==> src/rtl/cv_bg_fetch.sv <==
// cv_bg_fetch: per-scanline BG tile/char fetch sequencer over the four BG screens
module cv_bg_fetch #(
    parameter int NTILES = 41,
    parameter int CW     = 6
) (
    input  logic          clk,
    input  logic          reset,
    input  logic          line_start,
    input  logic [9:0]    line_num,
    input  logic [3:0]    layer_en,
    input  logic [7:0]    r_rend_order,
    output logic          busy,
    output logic          line_done,
    output logic [1:0]    bg_screen,
    input  logic [9:0]    r_bg_yoffset,
    input  logic [9:0]    r_bg_xoffset,
    input  logic [1:0]    r_bg_bank,
    output logic [13:0]   t_addr,
    output logic          t_ren,
    input  logic [9:0]    t_dout,
    output logic [13:0]   c_addr,
    output logic          c_ren,
    input  logic [63:0]   c_dout,
    output logic          pix_valid,
    output logic [63:0]   pix_data,
    output logic [1:0]    pix_screen,
    output logic [CW-1:0] pix_col,
    output logic [2:0]    pix_fine
);
    typedef enum logic [2:0] {IDLE, SEL, FETCH, DRAIN, DONE} state_t;
    state_t        r_state;
    logic [9:0]    r_line;
    logic [2:0]    r_row;
    logic [2:0]    r_fine;
    logic          r_bank;
    logic          r_drain;
    logic [1:0]    r_slot;
    logic [CW-1:0] r_col;
    logic [1:0]    r_s1_screen;
    logic [CW-1:0] r_s1_col;
    logic [2:0]    r_s1_fine;
    logic [1:0]    w_slot_n;
    logic [1:0]    w_next_screen;
    logic [9:0]    w_y;
    logic          w_last_slot;
    logic          w_unused;

    assign w_slot_n      = r_slot + 2'd1;
    assign w_next_screen = r_rend_order[{w_slot_n, 1'b0} +: 2];
    assign w_y           = r_line + r_bg_yoffset;
    assign w_last_slot   = (r_slot == 2'd3);
    assign c_addr        = c_ren ? {r_bank, t_dout, r_row} : '0;
    assign pix_data      = pix_valid ? c_dout : '0;
    assign w_unused      = r_bg_bank[1];

    // Sequencer FSM plus the two-stage tile->char->pixel pipeline
    always_ff @(posedge clk) begin
        if (!reset) begin
            r_state     <= IDLE;
            r_line      <= '0;
            r_row       <= '0;
            r_fine      <= '0;
            r_bank      <= 1'b0;
            r_drain     <= 1'b0;
            r_slot      <= '0;
            r_col       <= '0;
            r_s1_screen <= '0;
            r_s1_col    <= '0;
            r_s1_fine   <= '0;
            busy        <= 1'b0;
            line_done   <= 1'b0;
            bg_screen   <= '0;
            t_addr      <= '0;
            t_ren       <= 1'b0;
            c_ren       <= 1'b0;
            pix_valid   <= 1'b0;
            pix_screen  <= '0;
            pix_col     <= '0;
            pix_fine    <= '0;
        end else begin
            c_ren     <= t_ren;
            pix_valid <= c_ren;
            line_done <= 1'b0;
            if (t_ren) begin
                r_s1_screen <= bg_screen;
                r_s1_col    <= r_col;
                r_s1_fine   <= r_fine;
            end
            if (c_ren) begin
                pix_screen <= r_s1_screen;
                pix_col    <= r_s1_col;
                pix_fine   <= r_s1_fine;
            end
            case (r_state)
                IDLE: begin
                    if (line_start) begin
                        r_line    <= line_num;
                        r_slot    <= '0;
                        bg_screen <= r_rend_order[1:0];
                        busy      <= 1'b1;
                        r_state   <= SEL;
                    end
                end
                SEL: begin
                    if (layer_en[bg_screen]) begin
                        r_row   <= w_y[2:0];
                        r_fine  <= r_bg_xoffset[2:0];
                        r_bank  <= r_bg_bank[0];
                        r_col   <= '0;
                        t_ren   <= 1'b1;
                        t_addr  <= {w_y[9:3], r_bg_xoffset[9:3]};
                        r_state <= FETCH;
                    end else if (w_last_slot) begin
                        line_done <= 1'b1;
                        r_state   <= DONE;
                    end else begin
                        r_slot    <= w_slot_n;
                        bg_screen <= w_next_screen;
                    end
                end
                FETCH: begin
                    if (r_col == CW'(NTILES - 1)) begin
                        t_ren   <= 1'b0;
                        r_drain <= 1'b0;
                        r_state <= DRAIN;
                    end else begin
                        r_col  <= r_col + CW'(1);
                        t_addr <= {t_addr[13:7], t_addr[6:0] + 7'd1};
                    end
                end
                DRAIN: begin
                    if (!r_drain) begin
                        r_drain <= 1'b1;
                    end else if (w_last_slot) begin
                        line_done <= 1'b1;
                        r_state   <= DONE;
                    end else begin
                        r_slot    <= w_slot_n;
                        bg_screen <= w_next_screen;
                        r_state   <= SEL;
                    end
                end
                DONE: begin
                    busy    <= 1'b0;
                    r_state <= IDLE;
                end
                default: r_state <= IDLE;
            endcase
        end
    end
endmodule

==> config.mk <==
export PLATFORM = ihp-sg13g2
export DESIGN_NAME = cv_bg_fetch
export DESIGN_NICKNAME = d
export VERILOG_FILES = /design/src/rtl/cv_bg_fetch.sv
export SDC_FILE = /design/constraint.sdc
export NUM_CORES = 1
export LEC_CHECK = 0
export BUFFER_PORTS_ARGS = -buffer_cell sg13g2_buf_4
export CORE_MARGIN = 20
export CORE_UTILIZATION = 49
export CTS_CLUSTER_DIAMETER = 50
export CTS_CLUSTER_SIZE = 6
export DETAILED_ROUTE_END_ITERATION = 8
export GPL_TIMING_DRIVEN = 1
export HOLD_SLACK_MARGIN = 0.1
export PLACE_DENSITY = 0.92
export SLEW_MARGIN = 15
export SYNTH_ARGS = -nofsm -noshare
export SYNTH_HDL_FRONTEND = slang
export SYNTH_SLANG_ARGS = --single-unit
==> constraint.sdc <==
create_clock -name clk -period 1.84 [get_ports clk]
set_clock_uncertainty 0.2 [all_clocks]
set_input_delay 0 -clock clk [delete_from_list [all_inputs] [get_ports clk]]
set_output_delay 0 -clock clk [all_outputs]
set_load 0.01 [all_outputs]
==> ihp-sg13g2_excerpts/config.mk <==
# Some lines of ihp-sg13g2/config.mk
# A value set with ?= is a default, which the design's own settings replace.
export DONT_USE_CELLS += \
sg13g2_lgcp_1 \
sg13g2_sighold \
sg13g2_slgcp_1 \
sg13g2_dfrbp_2
export CORE_MARGIN ?= 17.5
export PLACE_DENSITY ?= 0.65
export MIN_ROUTING_LAYER    ?= Metal2
export MAX_ROUTING_LAYER    ?= Metal5
==> ihp-sg13g2_excerpts/tech.lef <==
# Some lines of ihp-sg13g2/lef/sg13g2_tech.lef
LAYER Metal1
  TYPE ROUTING ;
  DIRECTION HORIZONTAL ;
  PITCH 0.42 ;
  WIDTH 0.16 ;
END Metal1
LAYER Metal2
  TYPE ROUTING ;
  DIRECTION VERTICAL ;
  PITCH 0.48 ;
  WIDTH 0.20 ;
END Metal2
LAYER Metal3
  TYPE ROUTING ;
  DIRECTION HORIZONTAL ;
  PITCH 0.42 ;
  WIDTH 0.20 ;
END Metal3
LAYER Metal4
  TYPE ROUTING ;
  DIRECTION VERTICAL ;
  PITCH 0.48 ;
  WIDTH 0.20 ;
END Metal4
LAYER Metal5
  TYPE ROUTING ;
  DIRECTION HORIZONTAL ;
  PITCH 0.42 ;
  WIDTH 0.20 ;
END Metal5
# Some lines of ihp-sg13g2/lef/sg13g2_stdcell.lef
SITE CoreSite
  CLASS CORE ;
  SIZE 0.48 BY 3.78 ;
END CoreSite
==> ihp-sg13g2_excerpts/setRC.tcl <==
# Some lines of ihp-sg13g2/setRC.tcl
# Resistance in kohm and capacitance in pF, per um of wire. Final timing uses extracted values instead.
set_layer_rc -layer Metal2 -resistance 2.53519E-03 -capacitance 1.69121E-04
set_layer_rc -layer Metal3 -resistance 1.54329E-03 -capacitance 1.82832E-04
set_layer_rc -layer Metal4 -resistance 6.31424E-04 -capacitance 1.66454E-04
set_layer_rc -layer Metal5 -resistance 6.84051E-04 -capacitance 8.57431E-05
set_wire_rc -signal -resistance 2.07259E-03 -capacitance 1.73072E-04
set_wire_rc -clock -resistance 2.48603E-03 -capacitance 1.44812E-04
==> ihp-sg13g2_excerpts/cells.lib <==
/* Parts of the Liberty data used for synthesis and timing (excerpt, values as in the source).
   Cells: for some kinds of gate, the type with the most total area after synthesis of run 1. Some
   cells of the worst setup path after layout of run 1 are included. Some of that path's arcs have
   their delay table, with only the index points near the path's slews and loads. Where several
   tables fit an arc's edges, the slowest sets its delay; tables that set no delay on this path are
   left out. Everything else is left out. */
/* ihp-sg13g2/lib/sg13g2_stdcell_typ_1p20V_25C.lib */
library (sg13g2_stdcell_typ_1p20V_25C) {
  delay_model : table_lookup;
  capacitive_load_unit (1,pf);
  leakage_power_unit : "1pW";
  time_unit : "1ns";
  voltage_unit : "1V";
  nom_temperature : 25;
  nom_voltage : 1.2;
  operating_conditions (sg13g2_stdcell_typ_1p20V_25C) {
    process : 1;
    temperature : 25;
    voltage : 1.2;
  }
  lu_table_template (TIMING_DELAY_7x7ds1) {
    variable_1 : input_net_transition;
    variable_2 : total_output_net_capacitance;
  }
  cell (sg13g2_a21oi_1) {
    area : 9.072;
    cell_leakage_power : 114.477;
    pin (Y) {
      direction : "output";
      function : "!((A1*A2)+B1)";
    }
    pin (A1) {
      direction : "input";
      capacitance : 0.00301392;
    }
    pin (A2) {
      direction : "input";
      capacitance : 0.00304949;
    }
    pin (B1) {
      direction : "input";
      capacitance : 0.00287829;
    }
  }
  cell (sg13g2_a221oi_1) {
    area : 14.5152;
    pin (Y) {
      direction : "output";
      function : "!((A1*A2)+(B1*B2)+C1)";
      timing () {
        related_pin : "B1";
        timing_sense : negative_unate;
        timing_type : combinational;
        when : "(A1 * !A2 * B2 * !C1)";
        cell_rise (TIMING_DELAY_7x7ds1) {
          index_1 ("0.0186, 0.0966, 0.174");
          index_2 ("0.001, 0.0234, 0.039");
          values ( \
            "0.0954356, 0.296232, 0.433787", \
            "0.122105, 0.32595, 0.464102", \
            "0.141586, 0.351917, 0.490416" \
          );
        }
      }
    }
    pin (A1) {
      direction : "input";
      capacitance : 0.00296655;
    }
    pin (A2) {
      direction : "input";
      capacitance : 0.00300247;
    }
    pin (B1) {
      direction : "input";
      capacitance : 0.00292453;
    }
    pin (B2) {
      direction : "input";
      capacitance : 0.00302059;
    }
    pin (C1) {
      direction : "input";
      capacitance : 0.0028559;
    }
  }
  cell (sg13g2_and2_1) {
    area : 9.072;
    cell_leakage_power : 137.61;
    pin (X) {
      direction : "output";
      function : "(A*B)";
    }
    pin (A) {
      direction : "input";
      capacitance : 0.00254256;
    }
    pin (B) {
      direction : "input";
      capacitance : 0.00253612;
    }
  }
  cell (sg13g2_and2_2) {
    area : 10.8864;
    pin (X) {
      direction : "output";
      function : "(A*B)";
      timing () {
        related_pin : "A";
        timing_sense : positive_unate;
        timing_type : combinational;
        cell_rise (TIMING_DELAY_7x7ds1) {
          index_1 ("0.0966, 0.174");
          index_2 ("0.001, 0.0468");
          values ( \
            "0.118442, 0.19711", \
            "0.144467, 0.225039" \
          );
        }
      }
    }
    pin (A) {
      direction : "input";
      capacitance : 0.00253864;
    }
    pin (B) {
      direction : "input";
      capacitance : 0.00255322;
    }
  }
  cell (sg13g2_buf_2) {
    area : 9.072;
    pin (X) {
      direction : "output";
      function : "A";
      timing () {
        related_pin : "A";
        timing_sense : positive_unate;
        timing_type : combinational;
        cell_fall (TIMING_DELAY_7x7ds1) {
          index_1 ("0.0186, 0.0966");
          index_2 ("0.001, 0.0468, 0.078");
          values ( \
            "0.0610477, 0.122568, 0.157706", \
            "0.0973287, 0.160149, 0.195372" \
          );
        }
      }
    }
    pin (A) {
      direction : "input";
      capacitance : 0.00261926;
    }
  }
  cell (sg13g2_dfrbpq_1) {
    area : 48.9888;
    cell_leakage_power : 510.516;
    pin (Q) {
      direction : "output";
      function : "IQ";
      timing () {
        related_pin : "CLK";
        timing_sense : non_unate;
        timing_type : rising_edge;
        cell_rise (TIMING_DELAY_7x7ds1) {
          index_1 ("0.0186, 0.0966, 0.174");
          index_2 ("0.001, 0.0234");
          values ( \
            "0.156312, 0.221556", \
            "0.193883, 0.259702", \
            "0.219552, 0.28525" \
          );
        }
      }
    }
    pin (CLK) {
      direction : "input";
      capacitance : 0.00276968;
    }
    pin (D) {
      direction : "input";
      capacitance : 0.00141962;
    }
    pin (RESET_B) {
      direction : "input";
      capacitance : 0.00508666;
    }
    ff (IQ,IQN) {
      clear : "RESET_B'";
      clocked_on : "CLK";
      next_state : "D";
    }
  }
  cell (sg13g2_nand2_1) {
    area : 7.2576;
    cell_leakage_power : 81.2456;
    pin (Y) {
      direction : "output";
      function : "!(A*B)";
    }
    pin (A) {
      direction : "input";
      capacitance : 0.00288593;
    }
    pin (B) {
      direction : "input";
      capacitance : 0.00297812;
    }
  }
  cell (sg13g2_nand2_2) {
    area : 10.8864;
    pin (Y) {
      direction : "output";
      function : "!(A*B)";
      timing () {
        related_pin : "A";
        timing_sense : negative_unate;
        timing_type : combinational;
        cell_fall (TIMING_DELAY_7x7ds1) {
          index_1 ("0.174, 0.3294");
          index_2 ("0.001, 0.0468");
          values ( \
            "0.0604594, 0.205843", \
            "0.0763355, 0.262417" \
          );
        }
      }
    }
    pin (A) {
      direction : "input";
      capacitance : 0.00559162;
    }
    pin (B) {
      direction : "input";
      capacitance : 0.00571313;
    }
  }
  cell (sg13g2_nor3_2) {
    area : 16.3296;
    pin (Y) {
      direction : "output";
      function : "!(A+B+C)";
      timing () {
        related_pin : "B";
        timing_sense : negative_unate;
        timing_type : combinational;
        cell_rise (TIMING_DELAY_7x7ds1) {
          index_1 ("0.0186, 0.0966, 0.174");
          index_2 ("0.001, 0.0468");
          values ( \
            "0.0646975, 0.269395", \
            "0.0892436, 0.298488", \
            "0.103805, 0.324675" \
          );
        }
      }
    }
    pin (A) {
      direction : "input";
      capacitance : 0.00575969;
    }
    pin (B) {
      direction : "input";
      capacitance : 0.0057518;
    }
    pin (C) {
      direction : "input";
      capacitance : 0.00557185;
    }
  }
  cell (sg13g2_o21ai_1) {
    area : 9.072;
    pin (Y) {
      direction : "output";
      function : "!((A1+A2)*B1)";
      timing () {
        related_pin : "A2";
        timing_sense : negative_unate;
        timing_type : combinational;
        cell_rise (TIMING_DELAY_7x7ds1) {
          index_1 ("0.0186, 0.0966");
          index_2 ("0.001, 0.0234");
          values ( \
            "0.0584838, 0.216364", \
            "0.0878974, 0.251992" \
          );
        }
      }
    }
    pin (A1) {
      direction : "input";
      capacitance : 0.00337155;
    }
    pin (A2) {
      direction : "input";
      capacitance : 0.0033406;
    }
    pin (B1) {
      direction : "input";
      capacitance : 0.00320963;
    }
  }
}
## Yosys cells after proc, flatten, opt, wreduce, memory -nomap -nowiden

Index checks and enable logic that the tools add are counted.

| word-level totals | value |
|---|---|
| flip-flop bits (word level) | 72 |
| input port bits | 121 |
| output and inout port bits | 110 |
| word-level logic and storage cells | 93 |

| operators by class | value |
|---|---|
| add/subtract/negate cells | 4 |
| order comparisons | 1 |
| equal/unequal tests | 13 |
| shifts and indexed selects | 1 |
| muxes and demuxes | 37 |
| bitwise operators | 1 |
| reductions and logical operators | 14 |

Operator list:

| kind | count |
|---|---|
| $mux W64 | 1 |
| $mux W14 | 2 |
| $pmux W14 S2 | 1 |
| $mux W3 | 6 |
| $mux W2 | 8 |
| $mux W6 | 2 |
| $ne A2 B2 Y1 const B | 6 |
| $pmux W2 S3 | 2 |
| $pmux W3 S4 | 1 |
| $pmux W6 S2 | 1 |
| $add A10 B10 Y10 | 1 |
| $reduce_and A3 Y1 | 3 |
| $pmux W1 S2 | 4 |
| $reduce_and A2 Y1 | 4 |
| $reduce_and A4 Y1 | 2 |
| $shiftx A8 B4 Y2 | 1 |
| $add A7 B1 Y7 const B | 1 |
| $mux W1 | 7 |
| $mux W7 | 1 |
| $add A6 B1 Y6 const B | 1 |
| $eq A3 B2 Y1 const B | 2 |
| $eq A6 B6 Y1 const B | 1 |
| $reduce_bool A2 Y1 | 3 |
| $eq A3 B1 Y1 const B | 1 |
| other kinds (9) | 9 |

## Longest topological paths before layout

Gate-level depths: netlist of run 1.

| logic depth | value |
|---|---|
| depth after elaboration | 5 |
| depth in mapped cells | 10 |
| gate-level depth less buffers | 7 |

## Worst setup path after synthesis of run 1

Ideal clock, no wire load.

| path | value |
|---|---|
| kind | register -> register |
| start | register bg_screen[0] |
| end | register r_col[5] |
| library setup time | 0.118 ns |
| arrival | 1.072 ns |
| data required time | 1.522 ns |
| path slack | 0.450 ns |
| cell stages (with the launch flop) | 9 |
| buffers on the path | 1 |
| clock period less this slack | 1.390 ns |
| cell sequence | dfrbpq_1 -> mux4_1 -> nand2b_2 -> or2_1 -> a21oi_2 -> buf_8 -> and4_1 -> xnor2_1 -> nor2_1 |

| between the ends | value |
|---|---|
| cells in the longest elaborated chain, start to end | 4 |

Ends and longest elaborated chain:

| item | line | RTL |
|---|---|---|
| start: declaration | 14 | `output logic [1:0] bg_screen,` |
| start signal: assignment | 99 | `bg_screen <= r_rend_order[1:0];` |
| start signal: assignment | 118 | `bg_screen <= w_next_screen;` |
| start signal: assignment | 139 | `bg_screen <= w_next_screen;` |
| $bmux W1 S2 | 105 | `if (layer_en[bg_screen]) begin` |
| $mux W1 (implied by the code) | 105 |  |
| $ne A2 B2 Y1 (no source line) | -- |  |
| $reduce_and A3 Y1 (no source line) | -- |  |
| end signal: assignment | 127 | `r_col <= r_col + CW'(1);` |
| end: declaration | 38 | `logic [CW-1:0] r_col;` |

No other way between the ends. The select of a mux whose other input is x is not followed.
A chain may end at the register's enable or synchronous reset.

## Worst setup path in the final report of run 1

| path | value |
|---|---|
| start | register r_line[0] |
| end | register t_addr[10] |

| between the ends | value |
|---|---|
| cells in the longest elaborated chain, start to end | 3 |

Ends and longest elaborated chain:

| item | line | RTL |
|---|---|---|
| start: declaration | 32 | `logic [9:0] r_line;` |
| start signal: assignment | 97 | `r_line <= line_num;` |
| $add A10 B10 Y10 | 50 | `assign w_y = r_line + r_bg_yoffset;` |
| $mux W14 | 105 |  |
| $pmux W14 S2 | 94 | `case (r_state)` |
| end signal: assignment | 111 | `t_addr <= {w_y[9:3], r_bg_xoffset[9:3]};` |
| end signal: assignment | 128 | `t_addr <= {t_addr[13:7], t_addr[6:0] + 7'd1};` |
| end: declaration | 18 | `output logic [13:0] t_addr,` |

No other way between the ends. The select of a mux whose other input is x is not followed.

## Cells and area after synthesis of run 1, for the excerpt's cell types

Cells by type:

| cell type | count | area of all instances (um^2) |
|---|---|---|
| dfrbpq_1 | 72 | 3527.2 |
| and2_1 | 88 | 798.3 |
| a21oi_1 | 56 | 508.0 |
| nand2_1 | 65 | 471.7 |
| o21ai_1 | 36 | 326.6 |
| a221oi_1 | 6 | 87.1 |
| buf_2 | 8 | 72.6 |
| nand2_2 | 2 | 21.8 |
| nor3_2 | 1 | 16.3 |
| and2_2 | 1 | 10.9 |
| other types (28) | 192 | 1882.8 |
| total | 527 | 7723.3 |

## Slew, load and delay along the final worst setup path of run 1

Loads are pin plus wire capacitance. Wire resistance can move a delay away from a plain table lookup.

| launch | value |
|---|---|
| kind | register -> register |
| launch clock arrival | 0.3354 ns |

Arc by arc:

| cell type | pins | edge in and out | wire delay to the input (ns) | input slew (ns) | fanout | output load (pF) | arc delay (ns) |
|---|---|---|---|---|---|---|---|
| dfrbpq_1 | CLK->Q | rise->rise | 0.0000 | 0.0349 | 3 | 0.0228 | 0.2275 |
| and2_2 | A->X | rise->rise | 0.0002 | 0.0992 | 3 | 0.0234 | 0.1576 |
| a221oi_1 | B2->Y | rise->fall | 0.0004 | 0.0647 | 1 | 0.0044 | 0.0827 |
| buf_2 | A->X | fall->fall | 0.0000 | 0.0937 | 3 | 0.0233 | 0.1262 |
| o21ai_1 | A2->Y | fall->rise | 0.0006 | 0.0490 | 3 | 0.0213 | 0.2151 |
| nand2_2 | A->Y | rise->fall | 0.0005 | 0.2373 | 3 | 0.0197 | 0.1330 |
| buf_1 | A->X | fall->fall | 0.0003 | 0.1031 | 2 | 0.0078 | 0.1044 |
| buf_1 | A->X | fall->fall | 0.0001 | 0.0354 | 1 | 0.0079 | 0.0767 |
| a221oi_1 | B1->Y | fall->rise | 0.0001 | 0.0337 | 2 | 0.0118 | 0.1972 |
| nor3_1 | B->Y | rise->fall | 0.0001 | 0.2078 | 1 | 0.0136 | 0.1287 |
| nor3_2 | B->Y | fall->rise | 0.0002 | 0.0874 | 1 | 0.0050 | 0.1045 |

| end of the path | value |
|---|---|
| arrival | 1.8919 ns |
| data required time | 1.8498 ns |
| path slack | -0.0421 ns |

==> impl_metrics.ini, run 1 <==
[floorplanning]
ios = 231
die_w_um = 166
fp.dieH_um = 166
taps = 0
core_area_um2 = 15200
fp.dieArea_um2 = 27400
rows = 32
start_util_pct = 51.0

[timing]
fin_crit_ps = 1880
slew_headroom_pct = 90.5
max_freq_ghz = 0.531
tightest_slew_ps = 237
rsz0062_at_grt = yes
fin_crit_sh_pct = 102
hold_violations = 0
drv_fanout = 1
setup-violations-final = 3
finalWorstSetupSlack_ps = -42.1
final_max_slew_viol_count = 0

[outcome]
violations = max-fanout violations, negative setup slack
status = finished, violations left

[detailed_routing]
routed_wl_um = 41600
vias = 6930
wire_per_inst_um = 40.8
dr.pass1.iters = 5
drtIter0Drc = 1071
drc = 0
ant_nets = 0
vias_per_cell = 6.80

[worst_setup_path]
r2r_start = r_line[0]$_SDFFE_PN0P_
cp_top_family = simple AND/OR/NAND/NOR gates
worst-path-buf-inv = 3
cp_max_fo = 3
worst_setup_path_end_kind = flop
start_kind = flop
required_ps = 1850
path_cells = and2_2, a221oi_1, buf_2, o21ai_1, nand2_2, buf_1, buf_1, a221oi_1, nor3_1, nor3_2
cp-startpoint = r_line[0]$_SDFFE_PN0P_
critical_path_class = reg2reg
cpPeakStageDelay_ps = 230
worstPathArrival_ps = 1890
cpMaxStageDelayCell = dfrbpq_1

[grt]
grt_overflow = 0
track_usage_pct = 17.7
grt_first_pass_wirelength_um = 52000
grt_pass1_vias = 6035
antenna_found_initial = 0
grt_max_degree = 17

[finish]
utilization_pct = 96.1
fillers = 230
stdcell_area_um2 = 14600
drive_gt1_share_pct = 26.3
nets = 1134
area_growth_pct = 88.5
num_antenna_cells = 0
seq_area_um2 = 3530
multi_input_area_um2 = 3750

[clocking]
cts_max_path_buffers = 2
clk_pin_slew_ps = 40
clock-sinks = 72
cts-root-buf = buf_4
cts_tree = built
cts_buffers = 17
clock_latency_ps = 340
cts-htree-levels = 4

[synthesis]
synth_flop_cell = dfrbpq_1
yosys.area.top_type = dfrbpq_1
avgSynthCellArea_um2 = 14.7
yosysWarnings = 1
synth_area_um2 = 7720
ys_seq_area_share_pct = 45.7
yosys-top-cells-area = dfrbpq_1 (46%), and2_1 (10%), a21oi_1 (6.6%)
synth_cell_types = 38
ys_ff_latch = 72
synth_cells = 527
synth_top_cell_area_share_pct = 45.7

[placed_design]
hpwl_um = 19000
portBuffers = 229
gp_congestion = 0.581
post-place-ws_ps = 191
post_dp_cell_area_um2 = 11500

[run]
cap_violations = 0

[worst_hold_path]
hp-start = r_s1_col[2]$_SDFFE_PN0P_
hold_path.class = reg2reg

[pwr]
power_density_nw_per_um2 = 308
p_leak_nw = 247
ir_worst_vdd_uv = 7070
-- state kept, by name (all words and copies together), names as in the netlist --
register,count
bg_screen,2
busy,1
c_ren,1
line_done,1
pix_col,6
pix_fine,3
pix_screen,2
pix_valid,1
r_bank,1
r_col,6
r_drain,1
r_fine,3
r_line,10
r_row,3
r_s1_col,6
r_s1_fine,3
r_s1_screen,2
r_slot,2
r_state,3
t_addr,14
t_ren,1
-- metrics by stage --
step	cells	hold slack, ps	total power, mW	setup TNS, ps
CTS	1005	101	4.24	0
finish	1019	118	4.48	-98.8
global route	1019	122	4.57	-517
global placement	827	-28.9	2.89	0
floorplan	598	-129	2.63	0
detailed placement	827	-23.1	2.92	0
-- cells in the final DEF, fill, tap and decap left out, types with 6 or more instances in the layout --
cell type	n
dfrbpq_1	70
nand2b_1	30
a22oi_1	15
xnor2_1	11
tiehi	72
nand2_1	64
nand3_1	7
nor2_1	27
inv_1	23
and2_1	88
buf_4	231
buf_1	52
a221oi_1	6
a21oi_1	56
o21ai_1	36
dlygate4sd3_1	152
xor2_1	7
nor3_1	9
buf_8	16
-- cell families (layout without fill, tap and decap cells) --
kind of cell	count (synthesis)	after routing	synth area share, %
AO/OA/AOI/OAI	118	118	14.9
AND/OR/NAND/NOR	255	255	28.5
flip-flops	72	72	45.7
buffers and inverters	58	479	6.01
multiplexers	5	5	1.43
XOR/XNOR	18	18	3.38
other	1	72	0.0940
-- final cells by class --
class,count,share of cell area (%)
timing repair buffer,438,42.8
multi-input combinational,396,25.7
sequential,72,24.3
tie,72,3.59
clock buffer,17,2.69
inverter,16,0.611
clock inverter,8,0.299
-- repair_timing --
action,4_1_cts,5_1_grt
setup buffers,0,15
setup endpoints to repair,0,18
hold endpoints to repair,139,0
gates resized for setup,0,11
hold buffers,153,0
-- where the power goes --
group	internal (mW)	switching (mW)	total, mW
logic	0.539	0.464	1.00
registers	2.23	0.0771	2.31
clock network	0.669	0.504	1.17
-- cell usage after synthesis (all sizes together), types with 4 or more instances --
cell	number
nand3	7
nor3	10
xor2	7
o21ai	36
nand2b	32
a21oi	58
nor2	30
and2	89
dfrbpq	72
nand2	67
buf	42
mux2	4
nor2b	5
nand4	4
xnor2	11
a22oi	15
inv	16
a221oi	6
-- worst reg2reg max path, stage by stage, from the launching register on --
cell and delay, ps:
dfrbpq_1 230, and2_2 160, a221oi_1 80, buf_2 130, o21ai_1 220, nand2_2 130
buf_1 100, buf_1 80, a221oi_1 200, nor3_1 130, nor3_2 100
-- per-layer routing --
metal   global-route usage, %  routed length, um  up-vias
Metal1                      -                  -     2706
Metal2                   47.2              17600     3309
Metal3                   24.0              16400      864
Metal5                      0                255        -
Metal4                   2.72               7350       51
-- worst paths after layout --
path / endpoint / slack (ps) / cells after the start
max: t_addr[10]$_SDFFE_PN0P_ / -40 / 10
min: pix_col[2]$_SDFFE_PN0P_ / 120 / 2
max reg2reg: t_addr[10]$_SDFFE_PN0P_ / -40 / 10
min reg2reg: pix_col[2]$_SDFFE_PN0P_ / 120 / 2
(Power assumes the default switching activity.)
==> run 2, diff against run 1 <==
--- a/config.mk
+++ b/config.mk
@@ -6,7 +6,6 @@
 export NUM_CORES = 1
 export LEC_CHECK = 0
 export BUFFER_PORTS_ARGS = -buffer_cell sg13g2_buf_4
-export CORE_MARGIN = 20
 export CORE_UTILIZATION = 49
 export CTS_CLUSTER_DIAMETER = 50
 export CTS_CLUSTER_SIZE = 6
==> impl_metrics.ini, run 2 (synthesis results as in run 1) <==
[detailed_routing]
dr.pass1.iters = 7
route.metal3.wl_um = 15900
drt-metal2-wl_um = 16200
dr_wl_metal4_um = 6840
wire_per_inst_um = 38.6
drtIter0Drc = 923
vias_per_cell = 6.52
drc = 0
ant_nets = 0
vias = 6614
routed_wl_um = 39100

[worst_setup_path]
timing.rr.end = bg_screen[1]$_SDFFE_PN0P_
required_ps = 1840
critical_path_class = reg2reg
r2r_slack_ps = -50
worstPathArrival_ps = 1890
r2r_start = bg_screen[0]$_SDFFE_PN0P_
cpPeakStageDelay_ps = 410
worst_setup_path_end_kind = flop
start_kind = flop
cpMaxStageDelayCell = dlygate4sd3_1
worst-path-buf-inv = 1
cp_top_family = buffers and inverters
cp_max_fo = 6
rr_worst_depth = 7
path_cells = mux4_1, nand2b_2, nand4_1, a21oi_2, a22oi_1, dlygate4sd3_1, a21oi_1

[timing]
tightest_slew_ps = 223
finalWorstSetupSlack_ps = -53.0
slew_headroom_pct = 91.1
max_freq_ghz = 0.528
hold_violations = 0
whs_ps = 107
final_max_slew_viol_count = 0
fin_crit_ps = 1890
drv_fanout = 1
final.setup.tns_ps = -75.5
fin_crit_sh_pct = 103
setup-violations-final = 3

[floorplanning]
taps = 0
core_area_um2 = 15200
rows = 32
fp.dieArea_um2 = 25800
fp.dieH_um = 161
die_w_um = 161
start_util_pct = 51.0
ios = 231

[outcome]
status = finished, violations left
violations = max-fanout violations, negative setup slack

[placed_design]
gp_congestion = 0.632
hpwl_um = 18700
post-place-ws_ps = 202
post_dp_cell_area_um2 = 11500
post-place-cells = 828
portBuffers = 229

[grt]
grt_first_pass_wirelength_um = 53100
track_usage_pct = 18.8
grt_max_degree = 17
grt_pass1_vias = 6182
antenna_found_initial = 0
grt_overflow = 0

[pwr]
ir_worst_vdd_uv = 4080
p_leak_nw = 250
power_density_nw_per_um2 = 308

[finish]
mostFrequentLayoutCells = buf_4 (230), dlygate4sd3_1 (147), and2_1 (88), tiehi (72), dfrbpq_1 (66)
final_cells = 1014
stdcell_area_um2 = 14500
reg_top3 = t_addr x14, r_line x10
largest_reg_flops = 14
drive_gt1_share_pct = 26.8
num_antenna_cells = 0
fillers = 239
top_register = t_addr
nets = 1129
area_growth_pct = 87.6
layout_commonest_cell = buf_4

[worst_hold_path]
whs_endpoint = pix_col[5]$_SDFFE_PN0P_
hold_path.class = reg2reg
hp-start = r_s1_col[5]$_SDFFE_PN0P_
hold_path_depth = 2

[clocking]
cts_buffers = 17
cts_tree = built
cts_max_path_buffers = 2
clock_latency_ps = 340
clk_pin_slew_ps = 40
clock-sinks = 72
cts-htree-levels = 4
cts-root-buf = buf_4

[run]
cap_violations = 0
[run 2: metrics by stage]
| stage | power [mW] | utilization (%) |
|---|---|---|
| global placement | 2.89 | 75.9 |
| global route | 4.56 | 95.6 |
| floorplan | 2.63 | - |
| detailed placement | 2.92 | 75.9 |
| finish | 4.46 | 95.6 |
| CTS | 4.24 | 94.9 |
[run 2: worst max-delay path by stage]
stage | start | endpoint | slack, ps | cells after the start
after global placement | bg_screen[0]$_SDFFE_PN0P_ | t_addr[1]$_SDFFE_PN0P_ | 300 | 8
final | bg_screen[0]$_SDFFE_PN0P_ | bg_screen[1]$_SDFFE_PN0P_ | -50 | 7
after global routing | r_state[1]$_SDFFE_PN0P_ | r_line[4]$_SDFFE_PN0P_ | -90 | 7
after floorplan | bg_screen[0]$_SDFFE_PN0P_ | r_col[5]$_SDFFE_PN0P_ | 450 | 8
after CTS | r_state[0]$_SDFFE_PN0P_ | r_line[4]$_SDFFE_PN0P_ | 20 | 7
after detailed placement | bg_screen[0]$_SDFFE_PN0P_ | t_addr[1]$_SDFFE_PN0P_ | 200 | 8
[run 2: worst register-to-register path, stage by stage, from the launching register on]
cell and delay [ps]:
dfrbpq_2 230, mux4_1 250, nand2b_2 100, nand4_1 190, a21oi_2 140, a22oi_1 90
dlygate4sd3_1 410, a21oi_1 120
[run 2: what timing repair did]
item                       4_1_cts  5_1_grt
setup endpoints to repair        0       22
resized for setup                0       15
hold endpoints to repair       134        0
setup buffers                    0       14
hold buffers                   150        0
[run 2: area by class of cell]
type / count / area [um2] / share of cell area, %
flip-flops and latches: 72 / 3540 / 24.4
multi-input cells: 396 / 3760 / 25.9
inverters: 16 / 88.9 / 0.614
tie cells: 72 / 523 / 3.61
repair buffers: 433 / 6150 / 42.4
clock buffers: 17 / 392 / 2.71
clock inverters: 8 / 43.5 / 0.301
[run 2: power by group]
group | switching, mW | total, mW | internal (mW)
sequential | 0.0759 | 2.31 | 2.23
clock | 0.486 | 1.16 | 0.669
combinational | 0.468 | 1.00 | 0.531
[run 2: metal layers]
metal | part of all wire [%] | track usage (%) | vias up
Metal5 | 0.40 | 0 | -
Metal4 | 17 | 3.98 | 24
Metal3 | 41 | 26.7 | 815
Metal2 | 41 | 47.6 | 3080
Metal1 | - | - | 2695
==> run 3, diff against run 2 <==
==> constraint.sdc (replaced) <==
create_clock -name clk -period 2.1 [get_ports clk]
set_clock_uncertainty 0.2 [all_clocks]
set_input_delay 0 -clock clk [delete_from_list [all_inputs] [get_ports clk]]
set_output_delay 0 -clock clk [all_outputs]
set_load 0.01 [all_outputs]
==> impl_metrics.ini, run 3 (synthesis results as in run 1) <==
[detailed_routing]
vias_per_cell = 6.64
dr.pass1.iters = 5
drc = 0
wire_per_inst_um = 39.6
routed_wl_um = 40500
drt-metal2-wl_um = 16900
vias = 6793
dr_wl_metal4_um = 6810
drtIter0Drc = 966
route.metal3.wl_um = 16500
ant_nets = 0

[finish]
reg_top3 = t_addr x14, r_line x10
largest_reg_flops = 14
fillers = 192
mostFrequentLayoutCells = buf_4 (230), dlygate4sd3_1 (160), and2_1 (88), tiehi (72), dfrbpq_1 (70)
stdcell_area_um2 = 14600
layout_commonest_cell = buf_4
drive_gt1_share_pct = 25.6
seq_area_um2 = 3530
num_antenna_cells = 0
multi_input_area_um2 = 3740
area_growth_pct = 89.6
nets = 1138
top_register = t_addr

[timing]
slew_headroom_pct = 85.5
finalWorstSetupSlack_ps = -32.7
fin_crit_sh_pct = 102
setup-violations-final = 5
max_freq_ghz = 0.469
drv_fanout = 1
tightest_slew_ps = 364
hold_violations = 0
fin_crit_ps = 2130
final_max_slew_viol_count = 0

[placed_design]
hpwl_um = 18600
portBuffers = 229
gp_congestion = 0.632
post_dp_cell_area_um2 = 11500

[worst_hold_path]
hold_path_depth = 2
hold_path.class = reg2reg
hp-start = t_addr[7]$_SDFFE_PN0P_
whs_endpoint = t_addr[7]$_SDFFE_PN0P_

[grt]
antenna_found_initial = 0
grt_overflow = 0
track_usage_pct = 17.9
grt_first_pass_wirelength_um = 50700
grt_pass1_vias = 6053
grt_max_degree = 17

[worst_setup_path]
cp_common_cell = dlygate4sd3_1
worst_setup_path_end_kind = flop
worstPathArrival_ps = 2150
worst-path-buf-inv = 3
cpMaxStageDelayCell = dlygate4sd3_1
rr_worst_depth = 8
required_ps = 2120
cp_max_fo = 6
cp_top_family = buffers and inverters
cpPeakStageDelay_ps = 400
path_cells = mux4_1, nand2b_2, buf_1, nor2_2, nand2_1, dlygate4sd3_1, a21oi_1, dlygate4sd3_1
r2r_start = bg_screen[0]$_SDFFE_PN0P_
r2r_slack_ps = -30
timing.rr.end = r_fine[0]$_SDFFE_PN0P_
critical_path_class = reg2reg
start_kind = flop

[pwr]
power_density_nw_per_um2 = 271
p_total_mw = 3.97
ir_worst_vdd_uv = 5320
p_leak_nw = 250

[outcome]
violations = max-fanout violations, negative setup slack
status = finished, violations left

[run]
cap_violations = 0

[floorplanning]
taps = 0
fp.dieArea_um2 = 25800
fp.dieH_um = 161
core_area_um2 = 15200
rows = 32
start_util_pct = 51.0
die_w_um = 161
ios = 231

[clocking]
cts-htree-levels = 4
cts_buffers = 17
clock-sinks = 72
clk_pin_slew_ps = 40
cts_max_path_buffers = 2
cts_tree = built
cts-root-buf = buf_4
clock_latency_ps = 340
-- run 3: cell types whose count changed in the layout (fill, tap and decap cells not counted), sizes merged --
cell	delta
buf	-4
dlygate4sd3	+13
-- run 3: layout make-up --
class	count	share of cell area, %
timing repair buffer	442	43.2
multi-input combinational	396	25.6
sequential	72	24.1
tie	72	3.57
clock buffer	17	2.68
inverter	16	0.607
clock inverter	8	0.297
-- run 3: tightest hold or removal path: cells and delay by family (launching register included) --
family,cells,cell delay (ps)
AO/OA/AOI/OAI,1,50
AND/OR/NAND/NOR,1,40
flip-flops,1,180
-- run 3: worst max-delay path by stage --
| stage | startpoint | end | slack, ps | cells after the start |
|---|---|---|---|---|
| after detailed placement | r_col[3]$_SDFFE_PN0P_ | r_col[4]$_SDFFE_PN0P_ | 420 | 8 |
| after floorplan | bg_screen[0]$_SDFFE_PN0P_ | r_col[5]$_SDFFE_PN0P_ | 710 | 8 |
| final | bg_screen[0]$_SDFFE_PN0P_ | r_fine[0]$_SDFFE_PN0P_ | -30 | 8 |
| after CTS | bg_screen[0]$_SDFFE_PN0P_ | t_addr[13]$_SDFFE_PN0P_ | 40 | 8 |
| after global placement | bg_screen[0]$_SDFFE_PN0P_ | r_col[5]$_SDFFE_PN0P_ | 480 | 8 |
| after global routing | r_line[0]$_SDFFE_PN0P_ | t_addr[10]$_SDFFE_PN0P_ | -90 | 9 |
-- run 3: stage by stage --
step / worst slack (ps) / cells / hold WS (ps) / TNS (ps) / utilization (%)
after floorplan: 710 / 598 / -129 / 0 / -
after global placement: 482 / 826 / -28.2 / 0 / 75.8
after detailed placement: 416 / 826 / -25.2 / 0 / 75.8
after CTS: 43.4 / 1012 / 100 / 0 / 96.0
after global routing: -89.1 / 1023 / 121 / -315 / 96.6
final: -32.7 / 1023 / 108 / -124 / 96.6
-- run 3: repair_timing --
item	in CTS	in global routing
setup buffers	0	12
hold buffers	161	0
setup endpoints to repair	0	10
resized for setup	0	7
endpoints found under the hold margin	138	0
-- run 3: report_power, final --
part	internal (mW)	total (mW)	switching (mW)
logic	0.491	0.907	0.415
registers	1.95	2.02	0.0667
clock network	0.587	1.05	0.461
total	3.03	3.97	0.943
-- run 3: layer usage --
layer / up-vias / GRT usage (%) / part of all wire [%]
Metal5: - / 0.218 / 0.49
Metal4: 35 / 2.35 / 17
Metal3: 809 / 25.5 / 41
Metal2: 3232 / 46.3 / 42
Metal1: 2717 / - / -
